--- config.mk ---
export PLATFORM = ihp-sg13g2
export DESIGN_NAME = piso_serializer
export DESIGN_NICKNAME = d
export VERILOG_FILES = /design/src/rtl/piso_serializer_pkg.sv /design/src/rtl/piso_shift_cell.sv /design/src/rtl/piso_serializer.sv
export SDC_FILE = /design/constraint.sdc
export NUM_CORES = 1
export LEC_CHECK = 0
export ABC_AREA = 1
export BUFFER_PORTS_ARGS = -buffer_cell sg13g2_buf_2
export CORE_AREA = 24 24 87 90
export CTS_BUF_LIST = sg13g2_buf_8
export DETAILED_ROUTE_END_ITERATION = 8
export DIE_AREA = 0 0 111 114
export SLEW_MARGIN = 5
export SYNTH_ARGS = -nofsm -noshare
export SYNTH_HDL_FRONTEND = slang
export SYNTH_HIERARCHICAL = 1
export SYNTH_SLANG_ARGS = --single-unit
--- constraint.sdc ---
create_clock -name clock -period 2.2 [get_ports clock]
set_clock_uncertainty 0.05 [all_clocks]
set_input_delay 0.33 -clock clock [delete_from_list [all_inputs] [get_ports clock]]
set_output_delay 0.33 -clock clock [all_outputs]
set_load 0.005 [all_outputs]
--- src/rtl/piso_serializer_pkg.sv ---
// Shared constants for the parallel-to-serial transmitter.
// State encoding is kept as plain localparams so older blocks can reuse it unchanged.
package piso_serializer_pkg;

    localparam int DEFAULT_WIDTH = 8;

    localparam logic [0:0] ST_IDLE  = 1'b0;
    localparam logic [0:0] ST_SHIFT = 1'b1;

endpackage

--- src/rtl/piso_shift_cell.sv ---
// One stage of the serializer shift register: parallel load has priority over shift.
module piso_shift_cell (
    input  logic clock,
    input  logic reset,
    input  logic load,
    input  logic shift,
    input  logic load_bit,
    input  logic shift_bit,
    output logic q
);

    always_ff @(posedge clock or posedge reset) begin
        if (reset) begin
            q <= 1'b0;
        end else if (load) begin
            q <= load_bit;
        end else if (shift) begin
            q <= shift_bit;
        end
    end

endmodule

--- src/rtl/piso_serializer.sv ---
// Parallel-to-serial transmitter: accepts a word on a valid/ready handshake and
// shifts it out one bit per clock with a frame marker and a last-bit done pulse.
module piso_serializer
    import piso_serializer_pkg::*;
#(
    parameter int WIDTH     = DEFAULT_WIDTH,
    parameter bit LSB_FIRST = 1'b1
) (
    input  logic             clock,
    input  logic             reset,
    input  logic [WIDTH-1:0] data_in,
    input  logic             load_valid,
    output logic             load_ready,
    output logic             serial_out,
    output logic             frame,
    output logic             done
);

    localparam int CW = (WIDTH > 1) ? $clog2(WIDTH) : 1;
    localparam logic [CW-1:0] LAST   = CW'(WIDTH - 1);
    localparam logic [CW-1:0] PENULT = CW'(WIDTH - 2);

    logic [0:0]       state;
    logic [CW-1:0]    count;
    logic [WIDTH-1:0] sreg;
    logic             last_bit;
    logic             accept;
    logic             shifting;

    assign last_bit   = (state == ST_SHIFT) && (count == LAST);
    assign load_ready = (state == ST_IDLE) || last_bit;
    assign accept     = load_valid && load_ready;
    assign shifting   = (state == ST_SHIFT);
    assign frame      = (state == ST_SHIFT);

    // Done is registered one cycle ahead so it lines up with the last bit on the wire.
    always_ff @(posedge clock or posedge reset) begin
        if (reset) begin
            state <= ST_IDLE;
            count <= '0;
            done  <= 1'b0;
        end else if (accept) begin
            state <= ST_SHIFT;
            count <= '0;
            done  <= 1'b0;
        end else if (state == ST_SHIFT) begin
            if (last_bit) begin
                state <= ST_IDLE;
                count <= '0;
                done  <= 1'b0;
            end else begin
                count <= count + 1'b1;
                done  <= (count == PENULT);
            end
        end
    end

    // Zeros are shifted in, so the register is empty (and the line low) once a word drains.
    for (genvar i = 0; i < WIDTH; i++) begin : g_cell
        logic shift_bit;

        if (LSB_FIRST) begin : g_lsb
            if (i == WIDTH - 1) begin : g_end
                assign shift_bit = 1'b0;
            end else begin : g_mid
                assign shift_bit = sreg[i+1];
            end
        end else begin : g_msb
            if (i == 0) begin : g_end
                assign shift_bit = 1'b0;
            end else begin : g_mid
                assign shift_bit = sreg[i-1];
            end
        end

        piso_shift_cell u_cell (
            .clock     (clock),
            .reset     (reset),
            .load      (accept),
            .shift     (shifting),
            .load_bit  (data_in[i]),
            .shift_bit (shift_bit),
            .q         (sreg[i])
        );
    end

    if (LSB_FIRST) begin : g_out_lsb
        assign serial_out = sreg[0];
    end else begin : g_out_msb
        assign serial_out = sreg[WIDTH-1];
    end

endmodule

==> results.md <==
- The run finished with clean final reports.
- The clock transition at the registers of the reported paths is approximately 0.030 ns.
- The maximum net fanout on the critical path is 8.
- The number of inserted filler cells in the final layout is between 200 and 300.
- Data on the critical path is required at its endpoint by between 2 and 2.5 ns.
- The multi-input combinational cells in the finished layout cover a total of approximately 560 um^2.
- The area fraction of the dominant cell type after synthesis is 0.474.
- For the worst-skew pair, the clock arrives at the later sink with an insertion delay of approximately 0.13 ns.
- The worst setup path is of the reg2reg kind.
- The highest ir drop seen on vdd is 9.12 mV.
- The via-per-instance ratio is between 4 and 5.
- The number of antenna violations at the first check in global routing was 0.
- The final number of max-transition violations is 0.
- Setup total negative slack on the finished layout was measured at 0 ns.
- The post-CTS setup buffer count is 0.
- TritonCTS built the clock tree.
- In the final layout, the share of cells above drive strength 1 is 0.306.
- The total of hold buffers inserted after clock tree synthesis is 0.
- In the global route stage, Metal3 resource usage came out at 0.0347.
- The number of max-fanout violations in the final report came to 0.
- The max-cap violation count is 0.
- During placement, the flow inserted port buffers numbering 14.
- The number of hold violations in the final report is 0.
- The count of cells in the finished layout, fillers not included, comes to 124.
- The global placement routability congestion is between 0.4 and 0.5.
- The commonest non-fill, non-tap cell in the layout is nand2_1.
- Setup violations remaining at the end of the flow were counted as 0.
- 15 I/O pins were placed.
- After synthesis, the mean cell area works out to between 10 and 15 um^2.
- The wire length of the first global-routing pass is roughly 3.5 mm.
- The library cells used most frequently in the layout, excluding fill and tap cells, are nand2_1, inv_1, buf_2, dfrbpq_1.
- Of the synthesized area, sequential elements account for 0.474.
- The inserted tap cell count is 0.
- Summing over every cut layer, the via total after detailed routing is around 600.
- In this run the static leakage power is approximately 140 nW.
- The cell area after synthesis is roughly 1300 um^2.
- STA puts the critical path data arrival time at about 1.1 ns.
- Clock tree synthesis inserted a total of 3 buffers.
- In this run the core area contains 16 standard-cell rows.
- The sequential cells in the finished layout cover a total of 637 um^2.
- The count of nets after finishing is 136.
- The layer flagged by global routing as most heavily used is Metal2.
- Synthesis inferred 13 register bits.
- The power per unit of standard cell area is between 600 and 700 nW/um^2.
- In this run, the number of DRC markers left after iteration 0 of detailed routing was 31.
- STA classifies the critical path endpoint as a register.
- The maximum frequency from static timing analysis is between 800 and 900 MHz.
- The detailed-route DRC error count is 0.
- The cell chosen for the clock root is buf_8.
- The type of origin of the critical path is a register.
- In this run the horizontal extent of the chip is between 100 and 150 um.
- The routed wire length is 2.20 mm.
- In the global route stage, Metal2 resource usage came out at 0.0737.
- The wire-length estimate of the detail-placed layout is approximately 1.8 mm.
- The sum of overflow across all layers after global routing is 0.
- The yosys synthesis warning count is 11.
- The worst hold path belongs to the class reg2reg.
- The total global routing track utilization is 0.0257.
- From synthesis to final layout, the design area changed by 17.8%.
- The first detailed-routing pass ran for 4 iterations.
- The post-layout total power is 0.979 mW.
- For the pin with the worst max-slew slack, the measured transition is 0.184 ns.
- The placed cell count is 120.
- The number of global-route vias before repair is 582.
- Measured along the y axis, the die boundary spans 114 um.
- The synthesized design spends more area on one cell type than any other, namely dfrbpq_1.
- The initial utilization of the core area, before any placement, comes to 0.353.
- The number of distinct library cells after synthesis is 15.
- The largest net degree at the start of global routing is 9.
- In this run the number of H-tree levels came out at 1.
- After detailed routing, the average wire length per cell comes to around 18 um.
- Setup repair after global routing left no endpoint under its margin.
- The area of the placeable core is 3800 um^2.
- The worst pin sits at a relative slew slack of 0.927.
- The clock period could shrink to 1.16 ns.
- The largest individual stage delay along the critical path comes from the cell dfrbpq_1.
- Synthesis handed over a netlist of between 100 and 150 instances.
- The Metal4 usage is 0.
- In this design, the stage delay of the slowest critical-path cell is 0.23 ns.
- The number of buffers on the longest clock path is 2.
- The final antenna diode count is 0.
- In the post-synthesis netlist, the biggest area contributors are dfrbpq_1, nand2_1, nor2_2.
- Once layout is complete, the utilization of the core stands at 0.416.
- The net count after synthesis is around 110.
- Of the available clock period, the critical path in the final layout requires 0.526.
- The total of cells resized after clock tree synthesis is 0.
- The count of nets left with antenna violations once routing finished came out at 0.
- The area enclosed by the die boundary is between 10,000 and 15,000 um^2.
- The tree built by TritonCTS fans out to 13 sinks.
- The critical path goes through nand3_1 -> nand2_2 -> nand2_2 -> inv_1 -> buf_1 -> inv_2 -> nor2b_1 -> nand2_1 -> nand2_1.
[critical path, delay by kind of cell (launching register included)]
family,cells,cell delay [ns]
buffers and inverters,3,0.34
and+or+nand+nor,6,0.42
DFF,1,0.23
[final cells by class]
cell class	instances	area share
repair buffers	19	0.103
clock inverters	1	0.00344
clock buffers	3	0.0447
flip-flops and latches	13	0.403
multi-input cells	65	0.357
tie cells	1	0.00459
inverters	22	0.0849
[synth_stat cells, drive strengths merged]
cell and n:
nand2 31, inv 22, dfrbpq 13, nor2 11
nand2b 9, nor2b 8, a21oi 2, a22oi 1
nand3 1, nand4 1, o21ai 1, tielo 1
[state kept, by name, indices dropped and copies added (netlist names)]
signal           cells
done                 1
g_cell.u_cell/q      8
count                3
frame                1
[per-stage QoR]
stage,hold slack (ns),worst slack (ns),area (um^2)
finish,0.247,1.04,1580
global route,0.278,0.912,1580
CTS,0.252,1.03,1580
detailed placement,0.243,1.04,1510
global placement,0.237,1.10,1510
floorplan,0.232,1.01,1340
[power breakdown]
group	internal [mW]	switching, mW
clock	0.102	0.0556
sequential	0.484	0.0549
combinational	0.137	0.146
[final timing paths]
path / from / endpoint / slack, ns / depth (start not counted)
worst max-delay path: count[0] / g_cell[0].u_cell/q / 1.04 / 9
worst min register to register: done / done / 0.25 / 2
max in group asynchronous: reset / g_cell[0].u_cell/q / 1.54 / 3
min in group asynchronous: reset / count[0] / 0.47 / 2
worst min-delay path: done / done / 0.25 / 2
worst max register to register: count[0] / g_cell[0].u_cell/q / 1.04 / 9
[metal layers]
metal	wire, um	up-vias
Metal4	23	0
Metal3	860	8
Metal2	1310	229
Metal1	-	348
Metal5	0	-
[logic make-up after synthesis]
group,count (synthesis),synth area share
AO/OA/AOI/OAI,4,0.0284
buffers and inverters,22,0.100
flip-flops,13,0.474
other,1,0.00541
AND/OR/NAND/NOR,61,0.392
(Power assumes the default switching activity.)
